File: src/rtl/barrel_shifter_pipelined_if.sv
// Valid/ready stream bundle for the pipelined barrel shifter.
// Operand side flows in, result side flows out.
interface barrel_shifter_pipelined_if #(
    parameter int WIDTH = 8
);
    localparam int SHIFT_WIDTH = $clog2(WIDTH);

    logic [WIDTH-1:0]       data_in;
    logic [SHIFT_WIDTH-1:0] shift_in;
    logic [1:0]             mode_in;
    logic                   valid_in;
    logic                   ready_in;
    logic [WIDTH-1:0]       data_out;
    logic                   valid_out;
    logic                   ready_out;

    modport master (
        output data_in, shift_in, mode_in, valid_in, ready_out,
        input  ready_in, data_out, valid_out
    );

    modport slave (
        input  data_in, shift_in, mode_in, valid_in, ready_out,
        output ready_in, data_out, valid_out
    );
endinterface

File: src/rtl/barrel_shifter_pipelined.sv
// Run-time shift/rotate split over STAGES registered steps,
// each stage applying its own slice of the amount bits.
module barrel_shifter_pipelined #(
    parameter int   WIDTH     = 8,
    parameter int   STAGES    = 3,
    parameter logic PAD_VALUE = 1'b0
) (
    input  logic clock,
    input  logic reset,
    barrel_shifter_pipelined_if.slave bus
);
    localparam int SW = $clog2(WIDTH);
    localparam int G  = (SW + STAGES - 1) / STAGES;

    typedef enum logic [1:0] {
        LSL = 2'b00,
        LSR = 2'b01,
        ASR = 2'b10,
        ROL = 2'b11
    } mode_e;

    function automatic logic [SW-1:0] grp_mask(input int s);
        logic [SW-1:0] m;
        m = '0;
        for (int b = 0; b < SW; b++) begin
            if (b >= s * G && b < (s + 1) * G) m[b] = 1'b1;
        end
        return m;
    endfunction

    function automatic logic [WIDTH-1:0] shift_op(
        input logic [WIDTH-1:0] d,
        input logic [SW-1:0]    n,
        input mode_e            m,
        input logic             sgn
    );
        logic [WIDTH-1:0] ones;
        logic [WIDTH-1:0] r;
        ones = '1;
        r    = d;
        unique case (m)
            LSL: r = (d << n) | ({WIDTH{PAD_VALUE}} & ~(ones << n));
            LSR: r = (d >> n) | ({WIDTH{PAD_VALUE}} & ~(ones >> n));
            ASR: r = (d >> n) | ({WIDTH{sgn}} & ~(ones >> n));
            ROL: r = (d << n) | (d >> (WIDTH - int'(n)));
        endcase
        return r;
    endfunction

    logic             valid_q [STAGES];
    logic [WIDTH-1:0] data_q  [STAGES];
    logic [SW-1:0]    amt_q   [STAGES];
    mode_e            mode_q  [STAGES];
    logic             sign_q  [STAGES];

    logic             valid_d [STAGES];
    logic [WIDTH-1:0] data_d  [STAGES];
    logic [SW-1:0]    amt_d   [STAGES];
    mode_e            mode_d  [STAGES];
    logic             sign_d  [STAGES];
    logic             load    [STAGES];

    always_comb begin
        valid_d[0] = bus.valid_in;
        amt_d[0]   = bus.shift_in;
        mode_d[0]  = mode_e'(bus.mode_in);
        sign_d[0]  = bus.data_in[WIDTH-1];
        data_d[0]  = shift_op(bus.data_in, bus.shift_in & grp_mask(0),
                              mode_e'(bus.mode_in), bus.data_in[WIDTH-1]);
        for (int i = 1; i < STAGES; i++) begin
            valid_d[i] = valid_q[i-1];
            amt_d[i]   = amt_q[i-1];
            mode_d[i]  = mode_q[i-1];
            sign_d[i]  = sign_q[i-1];
            data_d[i]  = shift_op(data_q[i-1], amt_q[i-1] & grp_mask(i),
                                  mode_q[i-1], sign_q[i-1]);
        end
        // A stage may load when empty or when its successor takes its word.
        load[STAGES-1] = !valid_q[STAGES-1] || bus.ready_out;
        for (int i = STAGES - 2; i >= 0; i--) begin
            load[i] = !valid_q[i] || load[i+1];
        end
    end

    always_ff @(posedge clock or posedge reset) begin
        if (reset) begin
            for (int i = 0; i < STAGES; i++) begin
                valid_q[i] <= 1'b0;
                data_q[i]  <= '0;
                amt_q[i]   <= '0;
                mode_q[i]  <= LSL;
                sign_q[i]  <= 1'b0;
            end
        end else begin
            for (int i = 0; i < STAGES; i++) begin
                if (load[i]) begin
                    valid_q[i] <= valid_d[i];
                    if (valid_d[i]) begin
                        data_q[i] <= data_d[i];
                        amt_q[i]  <= amt_d[i];
                        mode_q[i] <= mode_d[i];
                        sign_q[i] <= sign_d[i];
                    end
                end
            end
        end
    end

    assign bus.ready_in  = load[0] && !reset;
    assign bus.valid_out = valid_q[STAGES-1];
    assign bus.data_out  = data_q[STAGES-1];
endmodule

File: src/flat_wrapper.sv
// flat-port wrapper written by rule: the top's interface ports become plain ports
module barrel_shifter_pipelined_flat 
#(
    parameter int   WIDTH     = 8,
    parameter int   STAGES    = 3,
    parameter logic PAD_VALUE = 1'b0
)
  (clock, reset, bus_data_in, bus_shift_in, bus_mode_in, bus_valid_in, bus_ready_out, bus_ready_in, bus_data_out, bus_valid_out);
  barrel_shifter_pipelined_if #(.WIDTH(WIDTH)) bus_i ();
  input  logic clock;
  input  logic reset;
  input wire logic [$bits(bus_i.data_in)-1:0] bus_data_in;
  input wire logic [$bits(bus_i.shift_in)-1:0] bus_shift_in;
  input wire logic [$bits(bus_i.mode_in)-1:0] bus_mode_in;
  input wire logic [$bits(bus_i.valid_in)-1:0] bus_valid_in;
  input wire logic [$bits(bus_i.ready_out)-1:0] bus_ready_out;
  output wire logic [$bits(bus_i.ready_in)-1:0] bus_ready_in;
  output wire logic [$bits(bus_i.data_out)-1:0] bus_data_out;
  output wire logic [$bits(bus_i.valid_out)-1:0] bus_valid_out;
  assign bus_i.data_in = bus_data_in;
  assign bus_i.shift_in = bus_shift_in;
  assign bus_i.mode_in = bus_mode_in;
  assign bus_i.valid_in = bus_valid_in;
  assign bus_i.ready_out = bus_ready_out;
  assign bus_ready_in = bus_i.ready_in;
  assign bus_data_out = bus_i.data_out;
  assign bus_valid_out = bus_i.valid_out;
  barrel_shifter_pipelined #(.WIDTH(WIDTH), .STAGES(STAGES), .PAD_VALUE(PAD_VALUE)) u_core (.clock(clock), .reset(reset), .bus(bus_i));
endmodule
File: config.mk
export PLATFORM = asap7
export DESIGN_NAME = barrel_shifter_pipelined_flat
export DESIGN_NICKNAME = d
export VERILOG_FILES = /design/src/rtl/barrel_shifter_pipelined_if.sv /design/src/rtl/barrel_shifter_pipelined.sv /design/src/flat_wrapper.sv
export SDC_FILE = /design/constraint.sdc
export NUM_CORES = 1
export LEC_CHECK = 0
export BUFFER_PORTS_ARGS = -buffer_cell BUFx2_ASAP7_75t_R
export CAP_MARGIN = 5
export CORE_ASPECT_RATIO = 1.1
export CORE_MARGIN = 2
export CORE_UTILIZATION = 60
export CORNER = BC
export CTS_BUF_LIST = BUFx2_ASAP7_75t_R
export DETAILED_ROUTE_END_ITERATION = 7
export PLACE_DENSITY = 0.94
export SLEW_MARGIN = 10
export SYNTH_ARGS = -nofsm -noshare
export SYNTH_HDL_FRONTEND = slang
export SYNTH_SLANG_ARGS = --single-unit
File: constraint.sdc
# times in ps, capacitances in fF
create_clock -name clock -period 194 [get_ports clock]
set_input_delay 38.8 -clock clock [delete_from_list [all_inputs] [get_ports clock]]
set_output_delay 38.8 -clock clock [all_outputs]
set_load 2 [all_outputs]
# [Word level (Yosys, flattened, before mapping)]
# Cells that the tools add are included.
[classes] n_addsub=3 mul=0 n_div=0 order_cmp=0 eq_ne=9 shift=12 muxes=3 n_bitwise=12 n_reduce_logical=14
[ops] cell="one-hot mux 8 bit (4 select lines)" n=3
[ops] cell="right shift 8 x 32 -> 8 bit" n=3
[ops] cell="bitwise OR 8 bit" n=6
[ops] cell="bitwise AND 8 bit" n=3
[ops] cell="inverter 8 bit" n=3
[ops] cell="equality test 2 bit, second input constant" n=6
[ops] cell="<< shifter 8 x 1 -> 8 bit" n=1
[ops] cell="<< shifter 8 x 2 -> 8 bit" n=1
[ops] cell="<< shifter 8 x 3 -> 8 bit" n=1
[ops] cell="right shift 8 x 1 -> 8 bit" n=1
[ops] cell="right shift 8 x 1 -> 8 bit, first input constant" n=1
[ops] cell="right shift 8 x 2 -> 8 bit" n=1
[ops] cell="right shift 8 x 2 -> 8 bit, first input constant" n=1
[ops] cell="right shift 8 x 3 -> 8 bit" n=1
[ops] cell="right shift 8 x 3 -> 8 bit, first input constant" n=1
[ops] cell="equality test 2 x 1 -> 1 bit, second input constant" n=3
[ops] cell="logical NOT 2 bit" n=3
[ops] cell="AND reduction 2 bit" n=3
[ops] cell="subtractor 4 x 1 -> 5 bit, first input constant" n=1
[ops] cell="subtractor 4 x 2 -> 5 bit, first input constant" n=1
[ops] cell="subtractor 4 x 3 -> 5 bit, first input constant" n=1
[ops] cell="logical NOT 1 bit" n=4
[ops] cell="logical OR 1 bit" n=3
[ops] cell="logical AND 1 bit" n=1
[totals] reg_bits=39 latchBits=0 mem_bits_rw=0 mem_bits_ro=0 inputBits=17 out_inout_bits=10 wordCells=65 mem_count=0

# [Longest topological paths before layout]
# Gate-level depths: netlist of run 1.
[depth] depth_word=5 ltp_mapped=5 mapped_depth_nobuf=4

# [Worst setup path before layout of run 1]
# Ideal clock, no wire load.
[synth_timing] path_kind="input port to output port" start="input reset" end="output bus_ready_in" t_arrival_ps=150.4 t_required_ps=155.2 slack_ps=4.8 cell_stages=2 n_path_buf=0 cell_sequence="INVx1 -> AND2x2"
[synth_via] elab_chain_cells=2
[synth_lines] element="from (decl)" line_no="flat_wrapper.sv:11" source="input logic reset;"
[synth_lines] element="logical NOT 1 bit (no line)"
[synth_lines] element="logical AND 1 bit" line_no="barrel_shifter_pipelined.sv:109" source="assign bus.ready_in = load[0] && !reset;"
[synth_lines] element="to (decl)" line_no="flat_wrapper.sv:17" source="output wire logic [$bits(bus_i.ready_in)-1:0] bus_ready_in;"
# Every way passes these cells.

# [Worst setup path in the final report of run 1]
[layout_timing] start="register u_core.valid_q (netlist bit u_core.valid_d[1])" end="output bus_ready_in"
[layout_via] elab_chain_cells=3
[layout_lines] element="from (decl)" line_no="barrel_shifter_pipelined.sv:50" source="logic valid_q [STAGES];"
[layout_lines] element="from (signal, indexed assignment)" line_no="barrel_shifter_pipelined.sv:97" source="valid_q[i] <= valid_d[i];"
[layout_lines] element="logical NOT 1 bit" line_no="barrel_shifter_pipelined.sv:81" source="load[i] = !valid_q[i] || load[i+1];"
[layout_lines] element="logical OR 1 bit" line_no="barrel_shifter_pipelined.sv:81"
[layout_lines] element="logical AND 1 bit" line_no="barrel_shifter_pipelined.sv:109"
# Every way passes these cells.

==> impl_metrics.tcl, run 1 <==
set metrics [dict create \
    drcViolationCount 0 \
    die_w_um 10.87 \
    slew_viol_final 0 \
    dieArea_um2 125.6 \
    via_count 2040 \
    first_global_vias 1978 \
    endpoint "bus_ready_in" \
    cp.arrival_ps 147 \
    diodes 0 \
    grt_pass1_wl_um 866 \
    fillers 225 \
    synth_cells 219 \
    synth_warnings 1 \
    fp.dieH_um 11.56 \
    area_delta_synth_final_pct 14.46 \
    fin_ws_ps 8.212 \
    seq_area_frac_synth 0.4380 \
    gp_congestion 0.5428 \
    rsz0062_at_grt "no" \
    drt_iter0_drc 52 \
    yosysMostFrequentCell "DFFASRHQNx1" \
    maxSlewHeadroom 0.7414 \
    dr.pass1.iters 4 \
    final_nets 293 \
    max_cap_violations 0 \
    tritoncts "done" \
    powerDensity_mw_per_mm2 26010 \
    critPathMaxStageDelay_ps 46 \
    grt_start_max_net_pins 37 \
    setup_tns_ps 0 \
    netlist_area_um2 31.16 \
    min_path_type "primary input to register" \
    period_share 0.9577 \
    crit_chain "OR4x2 > AND2x2 > BUFx2" \
    port_buffers 26 \
    wl_per_cell_um 1.585 \
    ff2ff_path_depth 5 \
    crit_path_start "u_core.valid_d[1]" \
    cts-root-buf "BUFx2" \
    yosys-top-cells-area "DFFASRHQNx1, AND2x2, OA21x2" \
    crit_type "register to primary output" \
    row_count 27 \
    core_area_um2 49.60 \
    grt_usage 0.05111 \
    clock_sinks 36 \
    ios 27 \
    synth_top_area_frac 0.4380 \
    startpoint_type "register" \
    pre_cts_slack_ps 20.65 \
    synth_area_per_cell_um2 0.1423 \
    peakVddDrop_mv 4.778 \
    ys.flop_type "DFFASRHQNx1" \
    drive_above_1_share 0.3841 \
    min_period_ps 185.8 \
    clkTransAtPathRegs_ps 23 \
    yosysTopAreaCell "DFFASRHQNx1" \
    tightest_slew_ps 82.76 \
    cts.repair.resized 0 \
    synthDistinctLibCells 31 \
    regToRegSetupSlack_ps 11 \
    h-tree-depth 2 \
    yosys-top-cells-count "DFFASRHQNx1, INVx1, AND2x2" \
    clk_latency_ps 38 \
    rr_endpoint "u_core.data_q[8]" \
    synth-seq-cells 36 \
    cts_buffer_depth 2 \
    clock_skew_ps 3.327 \
    dp_hpwl_um 435.8 \
    via_per_inst 6.182 \
    p_leak_uw 0.01723 \
    holdCritStartpoint "bus_shift_in[2]" \
    hold_violations 0 \
    cp-end-kind "primary output" \
    initial_core_util 0.6282 \
    synthArstFlopShare 1.000 \
    numCtsBuffers 5 \
    required_ps 155 \
    status "finished, final reports clean" \
    grt-ovfl-total 0 \
    detail-route-antenna-nets 0 \
    crit_fanout 2 \
    fmax_mhz 5382 \
    r2r_start "u_core.bus.valid_out" \
    setup_viol 0 \
    critPathSlowestCell "DFFASRHQNx1" \
    wl_um 523 \
]
==> stage by stage <==
stage / std cells / area, um2 / hold slack (ps) / util / total power [uW]
final: 330 / 35.66 / 13.20 / 0.7190 / 927.8
after global routing: 330 / 35.66 / 11.00 / 0.7190 / 961.3
after CTS: 330 / 35.66 / 12.29 / 0.7190 / 931.4
after detailed placement: 319 / 34.83 / 39.87 / 0.7022 / 809.0
after global placement: 319 / 34.83 / 39.13 / 0.7022 / 799.3
after floorplan: 254 / 32.69 / 38.04 / - / 771.2
==> worst max-delay path, delay by kind of cell (launching register included) <==
| family | cells | cell delay [ps] |
|---|---|---|
| AND/OR/NAND/NOR | 2 | 49 |
| flip-flops | 1 | 46 |
| buffers and inverters | 1 | 15 |
==> power breakdown <==
part / internal [uW] / leakage [uW] / switching (uW)
clock: 38.2 / 0.000283 / 87.7
combinational: 199 / 0.0126 / 172
sequential: 355 / 0.00435 / 76.1
total: 592 / 0.0172 / 335
==> state kept, by name, summed over array words and instances, names as in the netlist <==
| signal | cells |
|---|---|
| u_core.data_q | 16 |
| u_core.bus.data_out | 8 |
| u_core.mode_d | 4 |
| u_core.amt_d | 3 |
| u_core.sign_d | 2 |
| u_core.valid_d | 2 |
| u_core.bus.valid_out | 1 |
==> placed cells by master (no fill, tap or decap), types with 11 or more instances in the layout <==
cell         instances
AND2x2              22
AO21x1              12
AOI21x1             11
BUFx2               31
DFFASRHQNx1         36
INVx1               28
NAND2x1             16
OA211x2             12
OA21x2              15
TIEHIx1             36
==> cells by family (layout without fill, tap and decap cells) <==
logic type | Yosys count | count (layout) | synth area share
compound gates | 71 | 71 | 0.2728
simple gates | 64 | 64 | 0.1876
buf+inv | 44 | 66 | 0.08470
flops | 36 | 36 | 0.4380
xor+xnor | 3 | 3 | 0.01544
other cells | 1 | 36 | 0.001404
==> what timing repair did <==
item,CTS,global route
hold buffers,0,0
endpoints found under the setup margin,1,0
setup buffers,4,0
==> worst min-delay path by stage <==
| stage | endpoint | slack, ps | cells after the start |
|---|---|---|---|
| after floorplan | u_core.bus.data_out[0] | 38 | 1 |
| after global placement | u_core.bus.data_out[0] | 39 | 1 |
| after detailed placement | u_core.bus.data_out[1] | 40 | 1 |
| after CTS | u_core.amt_d[5] | 12 | 2 |
| after global routing | u_core.amt_d[5] | 11 | 2 |
| final | u_core.amt_d[5] | 13 | 2 |
==> per-layer routing <==
layer  global-route usage  share of wire  routed length [um]  up-vias
M2                0.08860           0.35                 181     1129
M7                      0              0                   0        -
M5                0.01651          0.025                  13        0
M6                      0              0                   0        0
M1                      -              -                   -      823
M4                0.02494          0.080                  42       10
M3                 0.1170           0.54                 285       78
==> cell type report <==
class                   count  area [um2]  area share
clock inverters             2      0.1166    0.003271
multi-input cells         138       14.83      0.4158
clock buffers               5      0.3645     0.01022
repair buffers             31       2.333     0.06541
tie cells                  36       1.575     0.04415
inverters                  28       1.225     0.03434
well taps                  54       1.575     0.04415
flip-flops and latches     36       13.65      0.3827
No activity file was read; power rests on OpenSTA's default activity.
==> run 2, diff against run 1 <==
--- a/config.mk
+++ b/config.mk
@@ -13,7 +13,7 @@
 export CORNER = BC
 export CTS_BUF_LIST = BUFx2_ASAP7_75t_R
 export DETAILED_ROUTE_END_ITERATION = 7
-export PLACE_DENSITY = 0.94
+export PLACE_DENSITY = 0.86
 export SLEW_MARGIN = 10
 export SYNTH_ARGS = -nofsm -noshare
 export SYNTH_HDL_FRONTEND = slang
==> impl_metrics.tcl, run 2 (synthesized netlist as in run 1, its figures left out) <==
set metrics [dict create \
    peakVddDrop_mv 5.140 \
    period_share 0.9645 \
    die_w_um 10.87 \
    cp-end-kind "primary output" \
    setup_tns_ps 0 \
    finalPower_uw 945.6 \
    tritoncts "done" \
    critPathMaxStageDelay_ps 46 \
    gp_congestion 0.5347 \
    setup_viol 0 \
    first_global_vias 1987 \
    clk_latency_ps 39 \
    clkTransAtPathRegs_ps 25 \
    m3_usage 0.1168 \
    busiest_layer "M3" \
    via_per_inst 6.328 \
    largest_reg_flops 16 \
    fmax_mhz 5344 \
    pre_cts_slack_ps 20.48 \
    crit_buf_inv 1 \
    powerDensity_mw_per_mm2 26380 \
    dp_hpwl_um 418.5 \
    drcViolationCount 0 \
    m4_usage 0.02400 \
    fin_ws_ps 6.886 \
    area_delta_synth_final_pct 15.07 \
    cts.repair.resized 0 \
    p_leak_uw 0.01737 \
    crit_chain "OR4x2 > AND2x2 > BUFx2" \
    crit_type "register to primary output" \
    use_m2 0.08956 \
    cts-root-buf "BUFx2" \
    drt_iter0_drc 51 \
    postLayoutCellArea_um2 35.85 \
    detail-route-antenna-nets 0 \
    clock_sinks 36 \
    h-tree-depth 2 \
    via_count 2101 \
    critPathSlowestCell "DFFASRHQNx1" \
    grt-ovfl-total 0 \
    crit_fanout 2 \
    diodes 0 \
    port_buffers 26 \
    dr.pass1.iters 3 \
    numCtsBuffers 5 \
    core_area_um2 49.60 \
    grt_start_max_net_pins 37 \
    cts_buffer_depth 2 \
    placed_area_um2 34.92 \
    final_cell_mix "DFFASRHQNx1, TIEHIx1, BUFx2, INVx1, AND2x2" \
    wl_per_cell_um 1.548 \
    drive_above_1_share 0.3885 \
    grt_pass1_wl_um 883 \
    initial_core_util 0.6282 \
    startpoint_type "register" \
    min_path_type "primary input to register" \
    top_register "u_core.data_q" \
    m2_length_um 178 \
    critical-path-top-delay-family "simple AND/OR/NAND/NOR gates" \
    max_cap_violations 0 \
    clock_skew_ps 3.267 \
    min_period_ps 187.1 \
    tightest_slew_ps 87.79 \
    slew_viol_final 0 \
    dr_wl_m3_um 277 \
    dieArea_um2 125.6 \
    wl_um 514 \
    row_count 27 \
    m4_length_um 45 \
    fillers 264 \
    fp.dieH_um 11.56 \
    final_nets 294 \
    grt_usage 0.05142 \
    maxSlewHeadroom 0.7257 \
    cp.arrival_ps 148 \
    required_ps 155 \
    ios 27 \
    rsz0062_at_grt "no" \
    status "finished, final reports clean" \
    hold_violations 0 \
]
==> run 2: changes by cell type in the layout (fill, tap and decap cells not counted) <==
cell | before | now
BUFx3 | 5 | 6
INVx2 | 2 | 0
INVx3 | 0 | 3
==> run 2: through the flow <==
step	util	instances	hold slack, ps
2_1_floorplan	-	254	38.04
3_3_place_gp	0.7040	320	39.14
3_5_place_dp	0.7040	320	39.71
4_1_cts	0.7228	332	10.94
5_1_grt	0.7228	332	9.387
6_report	0.7228	332	11.73
==> run 2: where the power goes <==
part / internal [uW] / total, uW / switching (uW)
sequential: 355 / 429 / 74.4
combinational: 200 / 375 / 174
clock: 43.4 / 141 / 98.1
==> run 2: cell type report <==
cell class / count / area, um2 / area share
well taps: 54 / 1.575 / 0.04392
inverters: 28 / 1.225 / 0.03416
clock buffers: 5 / 0.3645 / 0.01017
repair buffers: 32 / 2.420 / 0.06751
clock inverters: 3 / 0.2187 / 0.006100
multi-input cells: 138 / 14.83 / 0.4136
flip-flops and latches: 36 / 13.65 / 0.3806
tie cells: 36 / 1.575 / 0.04392
==> run 2: path summary, 6_finish.rpt <==
check	endpoint	startpoint	cells after the start	slack, ps
setup reg to reg	u_core.data_q[8]	u_core.bus.valid_out	5	11
min in group asynchronous	u_core.bus.data_out[3]	reset	3	23
setup / recovery	bus_ready_in	u_core.bus.valid_out	3	7
hold / removal	u_core.amt_d[5]	bus_shift_in[2]	2	12
hold reg to reg	u_core.bus.data_out[3]	u_core.bus.data_out[3]	1	40
max in group asynchronous	u_core.data_q[20]	reset	3	143
==> run 2: repair_timing <==
item	CTS	global route
setup buffers	4	0
hold buffers	0	0
endpoints found under the hold margin	0	0
setup endpoints to repair	1	0
==> run 2: metal layers <==
layer / vias up / part of all wire
M7: - / 0
M6: 0 / 0
M5: 0 / 0.025
M4: 19 / 0.088
M3: 102 / 0.54
M2: 1154 / 0.35
M1: 826 / -
==> run 3, diff against run 2 <==
--- a/config.mk
+++ b/config.mk
@@ -9,11 +9,11 @@
 export CAP_MARGIN = 5
 export CORE_ASPECT_RATIO = 1.1
 export CORE_MARGIN = 2
-export CORE_UTILIZATION = 60
+export CORE_UTILIZATION = 35
 export CORNER = BC
 export CTS_BUF_LIST = BUFx2_ASAP7_75t_R
 export DETAILED_ROUTE_END_ITERATION = 7
-export PLACE_DENSITY = 0.86
+export PLACE_DENSITY = 0.5
 export SLEW_MARGIN = 10
 export SYNTH_ARGS = -nofsm -noshare
 export SYNTH_HDL_FRONTEND = slang
==> impl_metrics.tcl, run 3 (synthesized netlist as in run 1, its figures left out) <==
set metrics [dict create \
    dp_hpwl_um 450.1 \
    finalPower_uw 946.2 \
    crit_chain "OR4x2 > AND2x2 > BUFx2" \
    drcViolationCount 0 \
    cp-end-kind "primary output" \
    first_global_vias 1901 \
    wl_um 555 \
    clock_skew_ps 3.594 \
    min_period_ps 186.6 \
    critPathSlowestCell "DFFASRHQNx1" \
    setup_viol 0 \
    via_per_inst 5.641 \
    drt_iter0_drc 29 \
    via_count 1980 \
    fp.dieH_um 13.90 \
    port_buffers 26 \
    min_path_type "primary input to register" \
    ios 27 \
    final_nets 295 \
    drive_above_1_share 0.3907 \
    maxSlewHeadroom 0.7099 \
    pre_cts_slack_ps 19.38 \
    cts_buffer_depth 2 \
    critical-path-top-delay-family "simple AND/OR/NAND/NOR gates" \
    peakVddDrop_mv 5.395 \
    cts.repair.resized 0 \
    dr.pass1.iters 3 \
    critPathMaxStageDelay_ps 46 \
    fmax_mhz 5358 \
    detail-route-antenna-nets 0 \
    clkTransAtPathRegs_ps 26 \
    tightest_slew_ps 92.85 \
    slew_viol_final 0 \
    fillers 477 \
    grt_usage 0.03970 \
    h-tree-depth 2 \
    core_area_um2 86.61 \
    crit_type "register to primary output" \
    hold_buffers 0 \
    grt_start_max_net_pins 37 \
    clock_sinks 36 \
    wl_per_cell_um 1.581 \
    required_ps 155 \
    period_share 0.9621 \
    stdcell_count 351 \
    crit_fanout 2 \
    initial_core_util 0.3598 \
    final_cell_mix "DFFASRHQNx1, TIEHIx1, BUFx2, INVx1, AND2x2" \
    diodes 0 \
    setup_tns_ps 0 \
    rsz0062_at_grt "no" \
    startpoint_type "register" \
    crit_buf_inv 1 \
    row_count 36 \
    powerDensity_mw_per_mm2 25950 \
    p_leak_uw 0.01744 \
    tritoncts "done" \
    fin_ws_ps 7.361 \
    gp_congestion 0.5357 \
    dp.cells 339 \
    die_w_um 13.00 \
    cp.arrival_ps 148 \
    grt_pass1_wl_um 934 \
    cts-root-buf "BUFx2" \
    largest_reg_flops 16 \
    hold_violations 0 \
    max_cap_violations 0 \
    numCtsBuffers 5 \
    status "finished, final reports clean" \
    dieArea_um2 180.6 \
    clk_latency_ps 40 \
    top_register "u_core.data_q" \
    grt-ovfl-total 0 \
    area_delta_synth_final_pct 17.04 \
]
## run 3: path summary, 6_finish.rpt
| kind | startpoint | end | slack [ps] | cells past startpoint |
|---|---|---|---|---|
| setup / recovery | u_core.valid_d[1] | bus_ready_in | 7 | 3 |
| hold / removal | bus_shift_in[2] | u_core.amt_d[5] | 11 | 2 |
| setup reg to reg | u_core.bus.valid_out | u_core.data_q[8] | 12 | 5 |
| hold reg to reg | u_core.bus.data_out[1] | u_core.bus.data_out[1] | 39 | 1 |
| max in group asynchronous | reset | u_core.valid_d[0] | 141 | 3 |
| min in group asynchronous | reset | u_core.bus.data_out[4] | 25 | 3 |
## run 3: area by class of cell
cell class / count / area (um2) / share of cell area
tie cells: 36 / 1.575 / 0.04318
multi-input cells: 138 / 14.83 / 0.4066
flip-flops and latches: 36 / 13.65 / 0.3743
inverters: 28 / 1.225 / 0.03359
clock buffers: 5 / 0.3645 / 0.009996
well taps: 72 / 2.100 / 0.05758
repair buffers: 33 / 2.508 / 0.06877
clock inverters: 3 / 0.2187 / 0.005998
## run 3: metal layers
layer | track usage | routed length [um]
M7 | 0 | 0
M6 | 0 | 0
M5 | 0.01315 | 13
M4 | 0.01759 | 44
M3 | 0.08245 | 289
M2 | 0.07992 | 207
## run 3: timing repair
| item | 4_1_cts | 5_1_grt |
|---|---|---|
| cloned | 0 | 0 |
| endpoints found under the setup margin | 1 | 1 |
| setup buffers | 4 | 0 |
| pin swaps | 1 | 1 |
## run 3: through the flow
stage	instance area [um2]	hold WS [ps]	util
final	36.46	11.12	0.4210
after global routing	36.46	7.907	0.4210
after floorplan	32.69	38.04	-
after CTS	36.46	9.814	0.4210
after global placement	35.53	39.28	0.4103
after detailed placement	35.53	39.52	0.4103
## run 3: worst reg2reg max path, stage delays in order, from the launching register on
cell and delay [ps]:
DFFASRHQNx1 46, BUFx3 18, OR2x4 25, OA21x2 31
OA211x2 40, AOI22x1 10
## run 3: power breakdown
part | switching (uW) | internal, uW | leakage [uW] | total (uW)
Sequential | 74.0 | 355 | 0.00435 | 429
Clock | 99.9 | 43.4 | 0.000364 | 143
Combinational | 172 | 202 | 0.0127 | 374
